==> config.mk <==
export PLATFORM = ihp-sg13g2
export DESIGN_NAME = pila_param
export DESIGN_NICKNAME = d
export VERILOG_FILES = /design/src/rtl/pila_pkg.sv /design/src/rtl/pila_ctrl.sv /design/src/rtl/pila_param.sv
export SDC_FILE = /design/constraint.sdc
export NUM_CORES = 1
export LEC_CHECK = 0
export ABC_AREA = 1
export BUFFER_PORTS_ARGS = -buffer_cell sg13g2_buf_4
export CORE_MARGIN = 35
export CORE_UTILIZATION = 30
export CTS_CLUSTER_DIAMETER = 30
export DETAILED_ROUTE_END_ITERATION = 8
export GPL_ROUTABILITY_DRIVEN = 0
export PLACE_DENSITY = 0.47
export SETUP_SLACK_MARGIN = 0.4
export SYNTH_ARGS = -nofsm -noshare
export SYNTH_HDL_FRONTEND = slang
export SYNTH_SLANG_ARGS = --single-unit
==> constraint.sdc <==
create_clock -name clk -period 4.05 [get_ports clk]
set_clock_uncertainty 0.05 [all_clocks]
set_input_delay 0.405 -clock clk [delete_from_list [all_inputs] [get_ports clk]]
set_output_delay 0.405 -clock clk [all_outputs]
set_load 0.01 [all_outputs]
==> src/rtl/pila_pkg.sv <==
// Shared constants for the return-address stack: default geometry and the
// count-width helper used wherever the stack is instantiated.
package pila_pkg;
  localparam int PILA_WIDTH = 10;
  localparam int PILA_DEPTH = 16;

  // count must represent 0..depth inclusive
  function automatic int pila_cw(input int depth);
    return $clog2(depth + 1);
  endfunction
endpackage

==> src/rtl/pila_ctrl.sv <==
// Stack pointer/count and sticky flag control. Decides which slot (if any)
// the storage writes this cycle and which slot is currently on top.
module pila_ctrl
  import pila_pkg::*;
#(
  parameter int DEPTH = PILA_DEPTH,
  parameter int CW    = pila_cw(DEPTH),
  parameter int IW    = (DEPTH > 1) ? $clog2(DEPTH) : 1
) (
  input  logic          clk,
  input  logic          reset,
  input  logic          push,
  input  logic          pop,
  input  logic          err_clr,
  output logic [CW-1:0] count,
  output logic          empty,
  output logic          full,
  output logic          overflow,
  output logic          underflow,
  output logic          wr_en,
  output logic [IW-1:0] wr_idx,
  output logic [IW-1:0] rd_idx
);

  logic [CW-1:0] cnt_n;
  logic          ovf_n, udf_n;

  assign empty  = (count == '0);
  assign full   = (count == CW'(DEPTH));
  assign rd_idx = IW'(count - CW'(1));

  always_comb begin
    cnt_n  = count;
    ovf_n  = err_clr ? 1'b0 : overflow;
    udf_n  = err_clr ? 1'b0 : underflow;
    wr_en  = 1'b0;
    wr_idx = IW'(count);
    // a flag-setting event below overrides the err_clr clear above
    unique case ({push, pop})
      2'b10: begin
        if (full) ovf_n = 1'b1;
        else begin
          cnt_n = count + CW'(1);
          wr_en = 1'b1;
        end
      end
      2'b01: begin
        if (empty) udf_n = 1'b1;
        else       cnt_n = count - CW'(1);
      end
      2'b11: begin
        wr_en = 1'b1;
        if (empty) begin
          cnt_n = CW'(1);
          udf_n = 1'b1;
        end else begin
          wr_idx = rd_idx;
        end
      end
      default: ;
    endcase
  end

  always_ff @(posedge clk or posedge reset) begin
    if (reset) begin
      count     <= '0;
      overflow  <= 1'b0;
      underflow <= 1'b0;
    end else begin
      count     <= cnt_n;
      overflow  <= ovf_n;
      underflow <= udf_n;
    end
  end

endmodule

==> src/rtl/pila_param.sv <==
// Parameterized LIFO (return-address stack). Holds the storage array and the
// top-of-stack mux; pointer and flag logic live in pila_ctrl.
module pila_param
  import pila_pkg::*;
#(
  parameter int WIDTH = PILA_WIDTH,
  parameter int DEPTH = PILA_DEPTH,
  parameter int CW    = pila_cw(DEPTH)
) (
  input  logic             clk,
  input  logic             reset,
  input  logic             push,
  input  logic             pop,
  input  logic [WIDTH-1:0] din,
  input  logic             err_clr,
  output logic [WIDTH-1:0] top,
  output logic [CW-1:0]    count,
  output logic             empty,
  output logic             full,
  output logic             overflow,
  output logic             underflow
);

  localparam int IW = (DEPTH > 1) ? $clog2(DEPTH) : 1;

  logic             wr_en;
  logic [IW-1:0]    wr_idx, rd_idx;
  logic [WIDTH-1:0] mem [DEPTH];

  pila_ctrl #(.DEPTH(DEPTH), .CW(CW), .IW(IW)) u_ctrl (
    .clk      (clk),
    .reset    (reset),
    .push     (push),
    .pop      (pop),
    .err_clr  (err_clr),
    .count    (count),
    .empty    (empty),
    .full     (full),
    .overflow (overflow),
    .underflow(underflow),
    .wr_en    (wr_en),
    .wr_idx   (wr_idx),
    .rd_idx   (rd_idx)
  );

  // storage is not reset; stale slots are masked by the empty check on top
  always_ff @(posedge clk) begin
    if (wr_en && !reset) mem[wr_idx] <= din;
  end

  assign top = empty ? '0 : mem[rd_idx];

endmodule
==> results of run 1 <==
## state kept, by name, indices dropped and copies added (netlist names)
register          flops
mem                 160
u_ctrl.count          5
u_ctrl.overflow       1
u_ctrl.underflow      1
## cells by family after synthesis
logic type	synth area share (%)
other cells	0.0472
compound gates	6.41
simple gates	33.8
buf+inv	6.37
xor+xnor	0.0945
flops	53.3
## routing by layer
layer / vias up / part of all wire, % / global-route usage [%]
Metal5: - / 0 / 0
Metal4: 0 / 2.2 / 0
Metal3: 155 / 48 / 10.4
Metal2: 3559 / 50 / 13.6
Metal1: 3940 / - / -
## power by group through the flow
stage | logic [mW] | registers (mW) | clock network [mW]
detailed placement | 2.22 | 3.50 | 0
global route | 2.47 | 3.53 | 1.84
finish | 2.19 | 3.48 | 1.75
floorplan | 1.29 | 3.40 | 0
global placement | 2.22 | 3.50 | 0
CTS | 2.23 | 3.48 | 1.77
## final cells by class
type | instances | area (um^2) | share of cell area [%]
multi-input cells | 742 | 6200 | 33.4
inverters | 21 | 122 | 0.656
clock inverters | 7 | 38.1 | 0.206
flip-flops and latches | 167 | 8180 | 44.1
tie cells | 160 | 1160 | 6.27
clock buffers | 49 | 1500 | 8.12
repair buffers | 150 | 1330 | 7.18
## how the worst max path moves through the flow
stage,start,to,depth (start not counted)
5_1_grt,u_ctrl.count[0],top[7],10
6_report,u_ctrl.count[0],top[9],10
3_5_place_dp,u_ctrl.count[0],top[7],10
2_1_floorplan,u_ctrl.count[0],top[7],10
3_3_place_gp,u_ctrl.count[0],top[7],10
4_1_cts,u_ctrl.count[0],top[7],10
## layout by cell type, fill, tap and decap left out, drive strengths merged
cell type  instances
a22oi             67
nand3            173
tiehi            160
inv               28
nand2            309
nor2             100
xnor2              1
dfrbpq           167
a21o               1
nand2b             1
buf              199
a21oi             16
nor3              44
nand4             15
nor2b              4
o21ai             11
## through the flow
step                setup slack (ns)  total power, mW  instances
floorplan                       2.42             4.69       1189
global placement                1.48             5.72       1240
detailed placement              1.51             5.72       1240
CTS                             1.08             7.48       1296
global route                   0.853             7.85       1296
finish                          1.08             7.42       1296
==> impl_metrics.csv, run 1 <==
group,metric,value,unit
clocking,htreeDepth,5,
clocking,holdBufCountCts,0,
route,wl_metal3,19.0,mm
die,num_io_pins,34,
power_and_ir_drop,p_per_area,400,nW/um^2
route,wl_metal4,897,um
sta,rsz0062_at_grt,"false",
critical_path,cp_slowest_cell,"xnor2_1",
flow_run,max_cap_viol_count,0,
hold_path,holdPathStages,2,
sta,fin_setup_tns,0,ns
sta,hold_viol_final,0,
sta,holdWs,0.142,ns
critical_path,critPathBufInv,5,
cells_and_area,n_antenna_cell,0,
cells_and_area,nets,1306,
die,initial_utilization,30.5,%
cells_and_area,final_area,18500,um^2
sta,final-max-slew-violation-count,0,
place,placed_area,17000,um^2
sta,max_freq,337,MHz
sta,post-route-period-util,73.4,%
power_and_ir_drop,clockPowerShare,23.5,%
die,tapCellCount,0,
cells_and_area,fillers,3314,
clocking,postCtsSetupRepairBufs,0,
sta,min_period,2.97,ns
die,fp.dieW,296,um
cells_and_area,fin_util,36.8,%
synth,ys.flop_type,"dfrbpq_1",
critical_path,cp_max_fo,8,
clocking,cts-root-buf,"buf_8",
critical_path,worstPathCellList,"nor2_2 > xnor2_1 > inv_2 > buf_1 > buf_1 > buf_1 > nand3_1 > nand3_1 > a21oi_1 > buf_4",
critical_path,timing.rr.end,"mem[8][9]",
die,die_area,87800,um^2
critical_path,worstPathArrival,2.52,ns
hold_path,worstHoldPathType,"in2reg",
clocking,cts_resized,0,
route,routed_wl,39.9,mm
global_routing,first_global_vias,7996,
power_and_ir_drop,p_comb_share,29.6,%
synth,yosysSeqAreaShare,53.3,%
hold_path,holdPathEnd,"u_ctrl.overflow",
sta,max_slew_margin,78.5,%
route,drcViolationCount,0,
critical_path,worstSetupPathType,"reg2out",
critical_path,worstPathRequired,3.60,ns
route,wl_metal2,20.0,mm
synth,synth.most_common_cell,"nand2_1",
synth,avgSynthCellArea,14.9,um^2
synth,synth_warnings,1,
route,dr.pass1.iters,5,
critical_path,critical-path-top-delay-family,"buffers and inverters",
sta,drv_fanout,1,
power_and_ir_drop,pwr-share-seq,46.9,%
die,row_count,59,
run_status,outcome,"finished with violations",
synth,synth_common_cells,"nand2_1, nand3_1, dfrbpq_1",
route,viasPerCell,5.91,
power_and_ir_drop,switching_share,30.7,%
route,postRouteAntennaNets,0,
die,core_area,50400,um^2
global_routing,track_usage,5.93,%
clocking,clock_sinks,167,
clocking,cts_buffers,49,
global_routing,grt_max_degree,17,
global_routing,grt.overflow.total,0,
hold_path,worstHoldStart,"err_clr",
synth,postSynthCellCount,1030,
power_and_ir_drop,irDropWorstVdd,0.0116,V
synth,yosysUniqueCellTypes,23,
route,drt_iter0_markers,395,
synth,synth_seq_cells,167,
power_and_ir_drop,leakage,2060,nW
synth,yosysTopAreaCell,"dfrbpq_1",
global_routing,antenna_found_initial,0,
place,dp_hpwl,30.3,mm
clocking,path_clk_slew,0.03,ns
critical_path,ff2ff_path_depth,11,
synth,synth_area,15400,um^2
synth,synth_area_leaders,"dfrbpq_1, nand2_1, nand3_1",
die,die_h,296,um
critical_path,end_kind,"primary output",
power_and_ir_drop,p_int,5.14,mW
critical_path,path_common_cell,"buf_1",
critical_path,r2r_slack,1.52,ns
place,port_buffers,33,
clocking,clock_path_buffers,3,
cells_and_area,layout-drive-gt1-share,7.72,%
clocking,cts_tree,"built",
power_and_ir_drop,power_switching,2.28,mW
sta,worst_slew_pin_slew,0.539,ns
sta,setup_violations,0,
synth,yosysTopAreaCellShare,53.3,%
critical_path,cp-start-kind,"flop",
route,vias,7654,
critical_path,critPathMaxStageDelay,0.46,ns
run_status,failed_checks,"fanout limit",
clocking,clk_latency,0.38,ns
global_routing,grt_pass1_wl,59.7,mm
route,wire_per_inst,30.8,um
cells_and_area,syn_to_final_growth,20.6,%
critical_path,regToRegStartpoint,"u_ctrl.count[2]",
Note: power is estimated with default switching activity, not from simulation.
==> run 2: changes to the inputs <==
clock period = 3.08 ns   (was 4.05 ns; I/O delays follow)
==> run 2 against run 1 <==
The flow still finishes with violations (fanout limit). Wire length grew 1.8%. Non-clock buffer count rose by 8. Global-route usage grew 0.098 points. Die area stayed put. Via count is essentially flat. Critical path type unchanged. Largest cell class unchanged. Largest power group unchanged.
==> impl_metrics.csv, run 2 (synthesized netlist as in run 1, its figures left out) <==
group,metric,value,unit
run_status,outcome,"finished with violations",
run_status,failed_checks,"fanout limit",
die,num_io_pins,34,
route,vias,7658,
cells_and_area,nets,1314,
clocking,cts_tree,"built",
critical_path,worstPathArrival,2.13,ns
global_routing,antenna_found_initial,0,
sta,max_slew_margin,77.4,%
clocking,clk_latency,0.38,ns
global_routing,grt_pass1_wl,60.1,mm
sta,fin_setup_tns,0,ns
route,routed_wl,40.6,mm
critical_path,regToRegStartpoint,"u_ctrl.count[2]",
clocking,cts-root-buf,"buf_8",
route,drcViolationCount,0,
critical_path,cp_max_fo,8,
critical_path,cp.depth,10,
clocking,path_clk_slew,0.03,ns
route,wire_per_inst,31.1,um
route,wl_metal3,19.2,mm
sta,rsz0062_at_grt,"true",
critical_path,critPathMaxStageDelay,0.26,ns
die,row_count,59,
sta,setup_violations,0,
cells_and_area,largest_register_ffs,160,
route,wl_metal2,20.5,mm
sta,final-max-slew-violation-count,0,
route,dr.pass1.iters,5,
power_and_ir_drop,design_power_total,9.80,mW
critical_path,ff2ff_path_depth,11,
route,drt_iter0_markers,288,
global_routing,grt.overflow.total,0,
critical_path,critPathBufInv,5,
critical_path,end_kind,"primary output",
critical_path,timing.rr.end,"mem[2][4]",
die,die_area,87800,um^2
power_and_ir_drop,p_per_area,526,nW/um^2
cells_and_area,final_cell_mix,"nand2_1, nand3_1, dfrbpq_1",
die,core_area,50400,um^2
clocking,htreeDepth,5,
sta,worst_slew_pin_slew,0.566,ns
critical_path,critical-path-top-delay-family,"buffers and inverters",
cells_and_area,layout-drive-gt1-share,8.90,%
sta,max_freq,403,MHz
cells_and_area,n_antenna_cell,0,
critical_path,crit_end,"top[7]",
flow_run,max_cap_viol_count,0,
sta,min_period,2.48,ns
critical_path,cp-start-kind,"flop",
sta,hold_viol_final,0,
route,postRouteAntennaNets,0,
route,wl_metal4,933,um
clocking,holdBufCountCts,0,
sta,post-route-period-util,80.6,%
cells_and_area,final_common_cell,"nand2_1",
critical_path,worstPathCellList,"inv_1 > nor2_2 > buf_1 > buf_1 > buf_1 > a22oi_1 > nand3_1 > a21oi_1 > nor3_1 > buf_4",
critical_path,path_common_cell,"buf_1",
clocking,clock_path_buffers,3,
die,tapCellCount,0,
global_routing,grt_max_degree,17,
place,dp_hpwl,31.1,mm
critical_path,cp_slowest_cell,"dfrbpq_1",
hold_path,worstHoldPathType,"in2reg",
power_and_ir_drop,leakage,2070,nW
critical_path,critPathLaunch,"u_ctrl.count[0]",
die,initial_utilization,30.5,%
cells_and_area,regMostFlops,"mem",
die,die_h,296,um
critical_path,r2r_slack,0.71,ns
sta,drv_fanout,1,
power_and_ir_drop,irDropWorstVdd,0.0126,V
critical_path,worstSetupPathType,"reg2out",
clocking,clock_sinks,167,
die,fp.dieW,296,um
global_routing,first_global_vias,7981,
critical_path,worstPathRequired,2.72,ns
clocking,cts_buffers,49,
place,port_buffers,33,
cells_and_area,syn_to_final_growth,21.2,%
cells_and_area,reg.largest.list,"mem x160, u_ctrl.count x5",
global_routing,track_usage,6.03,%
route,viasPerCell,5.87,
run 2: changes by cell type in the layout (fill, tap and decap cells not counted), sizes merged:
cell	change
buf	+8
run 2: per-stage QoR:
stage / hold slack, ns / utilization [%] / cell area [um^2] / worst slack, ns / instances
floorplan: 0.216 / - / 16500 / 1.55 / 1189
global placement: 0.226 / 33.8 / 17000 / 0.738 / 1243
detailed placement: 0.229 / 33.8 / 17000 / 0.711 / 1243
CTS: 0.0131 / 36.8 / 18600 / 0.444 / 1301
global route: 0.00592 / 36.9 / 18600 / 0.391 / 1304
finish: 0.0419 / 36.9 / 18600 / 0.596 / 1304
run 2: worst min-delay path by stage:
stage                     startpoint         endpoint  slack (ns)  cells after the start
after floorplan            mem[4][3]        mem[4][3]        0.22                      2
after global placement     mem[1][0]        mem[1][0]        0.23                      2
after detailed placement   mem[4][5]        mem[4][5]        0.23                      2
after CTS                    err_clr  u_ctrl.overflow        0.01                      2
after global routing         err_clr  u_ctrl.overflow       0.006                      2
final                        err_clr  u_ctrl.overflow        0.04                      2
run 2: power by group:
part | switching [mW] | internal (mW) | total, mW
sequential | 0.348 | 4.23 | 4.58
combinational | 1.91 | 1.01 | 2.92
clock | 0.755 | 1.55 | 2.30
run 2: timing repair:
item,4_1_cts,5_1_grt
resized for setup,1,13
endpoints found under the setup margin,7,10
setup buffers,2,3
pin swaps,1,2
run 2: metal layers:
| layer | GRT usage, % | share of wire (%) | up-vias |
|---|---|---|---|
| Metal3 | 10.4 | 47 | 133 |
| Metal5 | 0 | 0 | - |
| Metal2 | 14.1 | 50 | 3564 |
| Metal4 | 0 | 2.3 | 2 |
| Metal1 | - | - | 3959 |
run 2: cell type report:
cell class	count	area, um^2
clock buffers	49	1500
clock inverters	7	38.1
fillers	3272	31800
inverters	21	122
multi-input cells	742	6200
flip-flops and latches	167	8180
tie cells	160	1160
repair buffers	158	1420
==> run 3: changes to the inputs <==
PLACE_DENSITY = 0.49   (was 0.47)
clock period = 2 ns   (was 3.08 ns; I/O delays follow)
==> run 3 against run 2 <==
The run ends with fanout limit, setup timing unresolved. Critical path type is now reg2reg. Flip-flop and latch count did not move. Largest cell class unchanged. Setup slack worse by 0.70 ns. Register-to-register slack got worse by 0.81 ns.
==> impl_metrics.csv, run 3 (synthesized netlist as in run 1, its figures left out) <==
group,metric,value,unit
global_routing,first_global_vias,8460,
critical_path,end_kind,"flop",
global_routing,grt_max_degree,17,
die,core_area,50400,um^2
sta,post-route-period-util,105,%
run_status,outcome,"finished with violations",
sta,fin_setup_tns,-0.302,ns
place,port_buffers,33,
power_and_ir_drop,leakage,1890,nW
power_and_ir_drop,clockPowerShare,19.5,%
critical_path,cp-start-kind,"flop",
route,vias,8289,
global_routing,track_usage,6.23,%
power_and_ir_drop,switching_share,29.9,%
global_routing,grt_pass1_wl,63.0,mm
die,initial_utilization,30.5,%
sta,hold_viol_final,0,
critical_path,path_common_cell,"buf_1",
critical_path,critPathBufInv,18,
clocking,clock_sinks,167,
die,row_count,59,
clocking,cts_tree,"built",
route,routed_wl,42.9,mm
cells_and_area,multi_input_area,7050,um^2
route,drt_iter0_markers,477,
die,fp.dieW,296,um
sta,final-max-slew-violation-count,0,
clocking,htreeDepth,5,
run_status,failed_checks,"fanout limit, setup timing",
power_and_ir_drop,p_per_area,788,nW/um^2
place,dp_hpwl,30.1,mm
cells_and_area,regMostFlops,"mem",
critical_path,critPathMaxStageDelay,0.20,ns
sta,max_slew_margin,87.6,%
power_and_ir_drop,pwr-share-seq,39.2,%
global_routing,grt.overflow.total,0,
route,dr.pass1.iters,5,
route,wire_per_inst,29.3,um
critical_path,critical-path-top-delay-family,"buffers and inverters",
cells_and_area,reg.largest.list,"mem x160, u_ctrl.count x5",
hold_path,worstHoldPathType,"in2reg",
cells_and_area,fillers,2976,
route,postRouteAntennaNets,0,
clocking,clock_path_buffers,3,
power_and_ir_drop,p_comb_share,41.4,%
cells_and_area,largest_register_ffs,160,
die,num_io_pins,34,
die,die_area,87800,um^2
critical_path,cp_slowest_cell,"dfrbpq_2",
cells_and_area,syn_to_final_growth,51.0,%
sta,setup_violations,6,
critical_path,worstPathRequired,2.21,ns
cells_and_area,final_common_cell,"nand3_1",
die,tapCellCount,0,
power_and_ir_drop,irDropWorstVdd,0.0231,V
route,drcViolationCount,0,
sta,min_period,2.10,ns
power_and_ir_drop,p_int,12.8,mW
cells_and_area,final_cell_mix,"nand3_1, dfrbpq_1, tiehi",
clocking,cts-root-buf,"buf_8",
cells_and_area,seq_area,8180,um^2
sta,max_freq,475,MHz
critical_path,cp_max_fo,4,
cells_and_area,layout-drive-gt1-share,33.9,%
cells_and_area,nets,1472,
power_and_ir_drop,power_switching,5.46,mW
place,detailedPlace.worstSlack,0.0659,ns
clocking,path_clk_slew,0.03,ns
sta,rsz0062_at_grt,"true",
cells_and_area,fin_util,46.0,%
cells_and_area,n_antenna_cell,0,
route,viasPerCell,5.67,
clocking,cts_buffers,49,
sta,drv_fanout,1,
sta,worst_slew_pin_slew,0.311,ns
global_routing,antenna_found_initial,0,
critical_path,worstPathCellList,"nor2_2 > buf_2 > nand3_1 > buf_1 > buf_1 > buf_1 > buf_1 > buf_1 > buf_1 > buf_1 > buf_1 > buf_1 > buf_1 > buf_1 > buf_2 > buf_2 > buf_1 > buf_1 > buf_2 > buf_2 > a22oi_1 > a21oi_1 > a21o_1",
die,die_h,296,um
critical_path,worstPathArrival,2.31,ns
sta,final.setup.worst_slack,-0.104,ns
critical_path,worstSetupPathType,"reg2reg",
clocking,clk_latency,0.37,ns
flow_run,max_cap_viol_count,0,
-- run 3: what timing repair did --
| item | 4_1_cts | 5_1_grt |
|---|---|---|
| endpoints found under the setup margin | 173 | 176 |
| setup buffers | 106 | 20 |
| cloned | 0 | 0 |
| endpoints found under the hold margin | 20 | 0 |
| resized for setup | 352 | 173 |
| pin swaps | 89 | 60 |
| hold buffers | 10 | 0 |
-- run 3: worst paths after layout --
check / slack [ns] / from / end / depth (start not counted)
worst max-delay path: -0.10 / u_ctrl.count[0] / u_ctrl.count[4] / 23
worst min-delay path: 0.06 / pop / u_ctrl.count[1] / 4
worst max register to register: -0.10 / u_ctrl.count[0] / u_ctrl.count[4] / 23
worst min register to register: 0.24 / mem[4][0] / mem[4][0] / 2
max in group asynchronous: 1.63 / reset / u_ctrl.underflow / 3
min in group asynchronous: 0.25 / reset / u_ctrl.count[0] / 3
-- run 3: cell type report --
type / count / area share (%)
repair buffers: 316 / 22.0
tie cells: 160 / 5.01
clock buffers: 49 / 6.48
multi-input cells: 742 / 30.4
clock inverters: 7 / 0.164
inverters: 21 / 0.665
flip-flops and latches: 167 / 35.3
-- run 3: power groups by stage --
stage	sequential, mW	clock, mW	combinational (mW)
3_5_place_dp	7.09	0	4.56
3_3_place_gp	7.10	0	4.57
6_report	7.16	3.55	7.56
2_1_floorplan	6.89	0	2.61
4_1_cts	7.11	3.57	6.72
5_1_grt	7.26	3.73	8.15
-- run 3: layer usage --
layer | vias to the layer above | wire length (um) | track usage (%)
Metal5 | - | 0 | 0
Metal2 | 3814 | 22400 | 15.0
Metal3 | 186 | 19200 | 10.3
Metal1 | 4289 | - | -
Metal4 | 0 | 1310 | 0.0714
-- run 3: tightest hold or removal path: cells and delay by family --
kind	cells	cell delay, ns
buffers and inverters	1	0.08
AOI/OAI and AO/OA	2	0.13
and+or+nand+nor	1	0.05
-- run 3: metrics by stage --
step	power, mW	hold slack, ns	cells	area, um^2
global route	19.1	0.0705	1462	23200
detailed placement	11.7	0.229	1270	17300
global placement	11.7	0.227	1270	17300
CTS	17.4	0.0127	1442	22200
finish	18.3	0.0591	1462	23200
floorplan	9.51	0.216	1189	16500
